**src/rtl/ros2_pub_scheduler_if.sv**
```systemverilog
// Configuration, command and status bundle between a publish host and ros2_pub_scheduler.
// The host drives configuration and one-cycle command pulses; the scheduler returns registered status.
interface ros2_pub_scheduler_if #(
    parameter int unsigned PERIOD_W     = 32,
    parameter int unsigned COUNT_W      = 8,
    parameter int unsigned NUM_PATTERNS = 2
);

    logic [PERIOD_W-1:0]     cfg_period;
    logic [COUNT_W-1:0]      cfg_max_pubs;
    logic [NUM_PATTERNS-1:0] cfg_pattern_mask;
    logic                    cmd_start;
    logic                    cmd_stop;
    logic                    cmd_restart;
    logic [7:0]              ros2_ctrl;
    logic                    pub_tick;
    logic [COUNT_W-1:0]      pub_count;
    logic                    done;

    modport master (
        output cfg_period,
        output cfg_max_pubs,
        output cfg_pattern_mask,
        output cmd_start,
        output cmd_stop,
        output cmd_restart,
        input  ros2_ctrl,
        input  pub_tick,
        input  pub_count,
        input  done
    );

    modport slave (
        input  cfg_period,
        input  cfg_max_pubs,
        input  cfg_pattern_mask,
        input  cmd_start,
        input  cmd_stop,
        input  cmd_restart,
        output ros2_ctrl,
        output pub_tick,
        output pub_count,
        output done
    );

endinterface

```
**src/rtl/ros2_pub_scheduler.sv**
```systemverilog
// Runtime-configurable publish scheduler producing the ros2_ctrl word: rotates through enabled
// payload patterns once per programmable interval and stops after a programmable publish count.
module ros2_pub_scheduler #(
    parameter int unsigned PERIOD_W     = 32,
    parameter int unsigned COUNT_W      = 8,
    parameter int unsigned NUM_PATTERNS = 2,
    parameter int unsigned AUTO_START   = 1
) (
    input logic                 clk_int,
    input logic                 rst_int,
    ros2_pub_scheduler_if.slave bus
);

    typedef enum logic [1:0] {StIdle, StRun, StDone} state_e;

    localparam state_e     StReset = (AUTO_START != 0) ? StRun : StIdle;
    localparam logic [6:0] NumPat  = 7'(NUM_PATTERNS);

    state_e              state_q, state_d;
    logic [PERIOD_W-1:0] period_q, period_d;
    logic [PERIOD_W-1:0] cnt_q, cnt_d;
    logic [PERIOD_W-1:0] last_cnt;
    logic [COUNT_W-1:0]  count_q, count_d;
    logic [COUNT_W-1:0]  count_inc;
    logic [5:0]          idx_q, idx_d;
    logic [5:0]          idx_adv, idx_first;
    logic                tick_q, tick_d;
    logic                en_q, done_q;
    logic                at_last;
    logic                adv_found;
    logic [6:0]          adv_sum;
    logic [63:0]         mask_ext;

    assign mask_ext = 64'(bus.cfg_pattern_mask);

    // A period of 0 behaves as 1, so the terminal count is 0 in both cases.
    assign last_cnt  = (period_q == '0) ? '0 : period_q - PERIOD_W'(1);
    assign at_last   = (cnt_q == last_cnt);
    assign count_inc = (&count_q) ? count_q : count_q + COUNT_W'(1);

    // Next enabled pattern after the current one, wrapping; holds if no other pattern is enabled.
    always_comb begin
        idx_adv   = idx_q;
        adv_found = 1'b0;
        adv_sum   = '0;
        for (int k = 1; k < int'(NUM_PATTERNS); k++) begin
            adv_sum = 7'(idx_q) + 7'(k);
            if (adv_sum >= NumPat) begin
                adv_sum = adv_sum - NumPat;
            end
            if (!adv_found && mask_ext[adv_sum[5:0]]) begin
                adv_found = 1'b1;
                idx_adv   = adv_sum[5:0];
            end
        end
    end

    // Lowest enabled pattern, used on restart; zero when the mask is empty.
    always_comb begin
        idx_first = '0;
        for (int i = int'(NUM_PATTERNS) - 1; i >= 0; i--) begin
            if (mask_ext[6'(i)]) begin
                idx_first = 6'(i);
            end
        end
    end

    always_comb begin
        state_d  = state_q;
        period_d = period_q;
        cnt_d    = cnt_q;
        count_d  = count_q;
        idx_d    = idx_q;
        tick_d   = 1'b0;

        if (bus.cmd_restart) begin
            state_d  = StRun;
            period_d = bus.cfg_period;
            cnt_d    = '0;
            count_d  = '0;
            idx_d    = idx_first;
        end else if (bus.cmd_stop && (state_q == StRun)) begin
            // A stop on the terminal cycle swallows that tick entirely.
            state_d = StIdle;
        end else if (bus.cmd_start && (state_q != StRun)) begin
            state_d  = StRun;
            period_d = bus.cfg_period;
            cnt_d    = '0;
        end else if (state_q == StRun) begin
            if (at_last) begin
                cnt_d    = '0;
                tick_d   = 1'b1;
                idx_d    = idx_adv;
                count_d  = count_inc;
                period_d = bus.cfg_period;
                // >= so a resumed run whose count already met the limit stops at its next tick.
                if ((bus.cfg_max_pubs != '0) && (count_inc >= bus.cfg_max_pubs)) begin
                    state_d = StDone;
                end
            end else begin
                cnt_d = cnt_q + PERIOD_W'(1);
            end
        end
    end

    always_ff @(posedge clk_int) begin
        if (rst_int) begin
            state_q  <= StReset;
            period_q <= bus.cfg_period;
            cnt_q    <= '0;
            count_q  <= '0;
            idx_q    <= '0;
            tick_q   <= 1'b0;
            en_q     <= (AUTO_START != 0);
            done_q   <= 1'b0;
        end else begin
            state_q  <= state_d;
            period_q <= period_d;
            cnt_q    <= cnt_d;
            count_q  <= count_d;
            idx_q    <= idx_d;
            tick_q   <= tick_d;
            en_q     <= (state_d == StRun);
            done_q   <= (state_d == StDone);
        end
    end

    assign bus.ros2_ctrl = {1'b0, idx_q, en_q};
    assign bus.pub_tick  = tick_q;
    assign bus.pub_count = count_q;
    assign bus.done      = done_q;

endmodule
```
**src/flat_wrapper.sv**
```systemverilog
// flat-port wrapper written by rule: the top's interface ports become plain ports
module ros2_pub_scheduler_flat 
#(
    parameter int unsigned PERIOD_W     = 32,
    parameter int unsigned COUNT_W      = 8,
    parameter int unsigned NUM_PATTERNS = 2,
    parameter int unsigned AUTO_START   = 1
)
  (clk_int, rst_int, bus_cfg_period, bus_cfg_max_pubs, bus_cfg_pattern_mask, bus_cmd_start, bus_cmd_stop, bus_cmd_restart, bus_ros2_ctrl, bus_pub_tick, bus_pub_count, bus_done);
  ros2_pub_scheduler_if #(.PERIOD_W(PERIOD_W), .COUNT_W(COUNT_W), .NUM_PATTERNS(NUM_PATTERNS)) bus_i ();
  input logic clk_int;
  input logic rst_int;
  input wire logic [$bits(bus_i.cfg_period)-1:0] bus_cfg_period;
  input wire logic [$bits(bus_i.cfg_max_pubs)-1:0] bus_cfg_max_pubs;
  input wire logic [$bits(bus_i.cfg_pattern_mask)-1:0] bus_cfg_pattern_mask;
  input wire logic [$bits(bus_i.cmd_start)-1:0] bus_cmd_start;
  input wire logic [$bits(bus_i.cmd_stop)-1:0] bus_cmd_stop;
  input wire logic [$bits(bus_i.cmd_restart)-1:0] bus_cmd_restart;
  output wire logic [$bits(bus_i.ros2_ctrl)-1:0] bus_ros2_ctrl;
  output wire logic [$bits(bus_i.pub_tick)-1:0] bus_pub_tick;
  output wire logic [$bits(bus_i.pub_count)-1:0] bus_pub_count;
  output wire logic [$bits(bus_i.done)-1:0] bus_done;
  assign bus_i.cfg_period = bus_cfg_period;
  assign bus_i.cfg_max_pubs = bus_cfg_max_pubs;
  assign bus_i.cfg_pattern_mask = bus_cfg_pattern_mask;
  assign bus_i.cmd_start = bus_cmd_start;
  assign bus_i.cmd_stop = bus_cmd_stop;
  assign bus_i.cmd_restart = bus_cmd_restart;
  assign bus_ros2_ctrl = bus_i.ros2_ctrl;
  assign bus_pub_tick = bus_i.pub_tick;
  assign bus_pub_count = bus_i.pub_count;
  assign bus_done = bus_i.done;
  ros2_pub_scheduler #(.PERIOD_W(PERIOD_W), .COUNT_W(COUNT_W), .NUM_PATTERNS(NUM_PATTERNS), .AUTO_START(AUTO_START)) u_core (.clk_int(clk_int), .rst_int(rst_int), .bus(bus_i));
endmodule
```
**config.mk**
```make
export PLATFORM = asap7
export DESIGN_NAME = ros2_pub_scheduler_flat
export DESIGN_NICKNAME = d
export VERILOG_FILES = /design/src/rtl/ros2_pub_scheduler_if.sv /design/src/rtl/ros2_pub_scheduler.sv /design/src/flat_wrapper.sv
export SDC_FILE = /design/constraint.sdc
export NUM_CORES = 1
export LEC_CHECK = 0
export ABC_AREA = 1
export BUFFER_PORTS_ARGS = -buffer_cell BUFx4_ASAP7_75t_R
export CAP_MARGIN = 20
export CORE_UTILIZATION = 61
export CORNER = BC
export DETAILED_ROUTE_END_ITERATION = 6
export PLACE_DENSITY_LB_ADDON = 0.08
export SLEW_MARGIN = 0
export SYNTH_ARGS = -nofsm -noshare
export SYNTH_HDL_FRONTEND = slang
export SYNTH_SLANG_ARGS = --single-unit
```
**constraint.sdc**
```tcl
# times in ps, capacitances in fF
create_clock -name clk_int -period 510 [get_ports clk_int]
set_clock_uncertainty 5 [all_clocks]
set_input_delay 25.5 -clock clk_int [delete_from_list [all_inputs] [get_ports clk_int]]
set_output_delay 25.5 -clock clk_int [all_outputs]
set_load 5 [all_outputs]
```
==> results.txt <==
status: finished clean
Routed Antenna Nets: 0
CP most frequent cell: NOR2x2
I/O pins: 65
Skew-Pair Late Insertion Delay: 49 ps
Synth warnings: 1
library cells used by synthesis: 32
crit share post-route: 96.37%
post-synthesis instance total: 882
Hold Path Stages: 4
Synth area leaders: DFFHQNx1 24%, NOR2x1 15%, NAND2x1 13%
CP max-delay cell: DFFHQNx1
Num CTS Buffers: 9
std cell rows: 47
DRC Markers: 0
worst slew pin tran: 120.5 ps
Crit Path Class: flop to flop
Design Power: 0.6051 mW
Required @ worst endpoint: 541 ps
FF/Latch Area: 24.20 µm²
critical path, cell by cell: NAND2x2 -> NOR2x2 -> NAND2x2 -> NOR2x2 -> NAND3x2 -> BUFx3 -> NAND2x1 -> XOR2x2 -> NOR2x1 -> NAND2x1 -> NOR2x1 -> NAND2x1 -> INVx2 -> NAND2x2 -> NOR2x2 -> NOR2x2 -> BUFx6f -> NOR2x1 -> AOI21x1
reg-to-reg critical path startpoint: u_core.period_q[0]
first-pass GRT wire length: 3122 µm
Final Critical Period: 491.5 ps
Congestion Overflow GR: 0
Post-CTS Setup Repair Bufs: 0
first-pass detailed-route iteration total: 4
sequential fraction of the synthesis area: 23.83%
IR Drop Worst-Case VDD: 0.001664 V
Mean Syn Cell Area: 0.1152 µm²
clock-pin slew on the worst setup and hold paths: 20 ps
WL M2: 697 µm
CP Max Fanout: 39
Yosys reg bits: 83
worst min path class: input pin to flop
Startpoint Class: flop
CP max stage delay: 54 ps
DR vias: 7,012
initial core utilization: 62.28%
CTS tree: built
Vias/cell: 6.415
Detail Route M4 WL: 111 µm
Yosys top cell by area: DFFHQNx1
share of cells above drive strength 1: 28.03%
final net count: 1,041
# fillers: 896
top routing layer used: M5
max_slew headroom: 62.36%
Syn Nets: 929
Hold EP: u_core.period_q[5]
PortBufs: 63
Final setup viols: 0
power density cells: 5260 nW/µm²
Synth top area share: 23.83%
hold path startpoint: bus_cfg_period[5]
RePlAce Congestion: 0.6160
Hold Vio Cnt, Final: 0
M3 wire len: 1020 µm
largest net degree at the start of global routing: 40
RR Endpoint: u_core.period_q[25]
Max Slew Vio Count: 0
CTS max path bufs: 2
number of max-cap violations: 0
GRT Overall Usage: 10.70%
arrival time worst endpoint: 523 ps
leakage power: 71.19 nW
Core Area: 163.1 µm²
n_diodes: 0
setup TNS: 0 ps
clock root cell: BUFx4
endpoint class of the critical path: flop
f_max: 2035 MHz
H-tree depth: 3
drt total wl: 1889 µm
# clock sinks: 83
die area: 222.1 µm²
die width: 14.90 µm
Synth-to-Final Area Change: 13.26%
vias in the first global route: 6,927
HPWL Detailed: 1592 µm
Worst R2R Path Depth: 19
multi-input logic area: 69.07 µm²
die height: 14.90 µm
R2R Setup Slk: 18 ps
WL/cell: 1.728 µm
cell area after synthesis: 101.6 µm²
Initial DRC Count: 84
RSZ-0062 raised after global routing: false
what timing repair did:
| item | 4_1_cts | 5_1_grt |
|---|---|---|
| hold buffers | 63 | 1 |
| gates resized for setup | 0 | 0 |
| hold endpoints to repair | 35 | 1 |
state kept, by name, indices dropped and copies added, names as in the netlist:
signal	count
u_core.bus.pub_count	8
u_core.bus.pub_tick	1
u_core.state_q	2
u_core.idx_q	6
u_core.cnt_q	32
u_core.period_q	32
u_core.en_q	1
u_core.bus.done	1
cells in the final DEF, fill, tap and decap left out, types with 3 or more instances in the layout:
cell      netlist  layout
OR4x1           6       6
NAND3x1        26      26
XOR2x2         56      56
INVx1         113     113
AND3x1         36      36
OAI22x1         3       3
BUFx4           0      72
XNOR2x2        14      14
AO21x1          8       8
AND2x2         31      31
NOR2x1        171     171
BUFx3           6       5
BUFx2          22      66
OAI21x1        34      34
NAND2x1       147     147
NOR3x1          7       7
OR2x2           4       4
NOR2x2          6       6
AND4x1          7       7
NAND2x2         4       4
AOI21x1        72      72
OA21x2         11      11
DFFHQNx1       83      83
cell usage after synthesis, drive strengths merged:
cell type / n
XOR2: 56
TIELO: 1
AOI211: 2
OAI22: 3
XNOR2: 14
DFFHQN: 83
OR5: 1
OR4: 6
AOI21: 72
AND5: 1
AND2: 31
AND4: 7
OR2: 4
NOR2: 177
NAND3: 27
OA21: 11
AO22: 1
NAND2: 151
NOR3: 7
AO21: 8
BUF: 33
OAI21: 34
AND3: 37
INV: 115
stage by stage:
| stage | cells | hold WS (ps) | worst slack (ps) | area (µm²) | utilization (%) |
|---|---|---|---|---|---|
| 2_1_floorplan | 882 | 22.66 | 109.3 | 101.6 | - |
| 3_3_place_gp | 1013 | 34.85 | 39.81 | 108.3 | 66.39 |
| 3_5_place_dp | 1013 | 35.13 | 31.14 | 108.3 | 66.39 |
| 4_1_cts | 1092 | 0.3689 | 26.23 | 115.0 | 70.50 |
| 5_1_grt | 1093 | 0.9678 | 5.002 | 115.1 | 70.54 |
| 6_report | 1093 | 2.678 | 18.49 | 115.1 | 70.54 |
critical path, delay by kind of cell, from the launching register on:
kind	cells	cell delay, ps
flops	1	54
buf+inv	3	77
xor+xnor	1	29
compound gates	1	13
simple gates	14	268
cells by family after synthesis:
group | after synthesis | synth area share (%)
buf+inv | 148 | 8.138
other cells | 1 | 0.04306
simple gates | 449 | 42.07
xor+xnor | 70 | 11.05
flops | 83 | 23.83
compound gates | 131 | 14.87
worst max path at each step:
stage / startpoint / endpoint / depth (start not counted)
after floorplan: u_core.period_q[0] / u_core.cnt_q[17] / 19
after global placement: u_core.period_q[0] / u_core.period_q[31] / 19
after detailed placement: u_core.period_q[0] / u_core.period_q[16] / 19
after CTS: u_core.period_q[0] / u_core.period_q[23] / 19
after global routing: u_core.period_q[0] / u_core.period_q[25] / 19
final: u_core.period_q[0] / u_core.period_q[25] / 19
final cells by class:
type	instances	share of cell area (%)
inverters	115	4.397
flip-flops and latches	83	21.04
clock inverters	2	0.1267
multi-input cells	650	60.03
well taps	94	2.382
clock buffers	14	1.711
tie cells	1	0.03802
repair buffers	134	10.28
report_power, final:
group / switching (mW) / internal (mW)
clock: 0.0882 / 0.101
combinational: 0.0734 / 0.0699
sequential: 0.0193 / 0.253
total: 0.181 / 0.424
metal layers:
metal | vias to the layer above | GRT usage (%)
M6 | 0 | 0
M4 | 53 | 1.913
M7 | - | 0
M1 | 2962 | -
M5 | 0 | 3.360
M2 | 3726 | 21.74
M3 | 271 | 24.34
(Power assumes the default switching activity.)
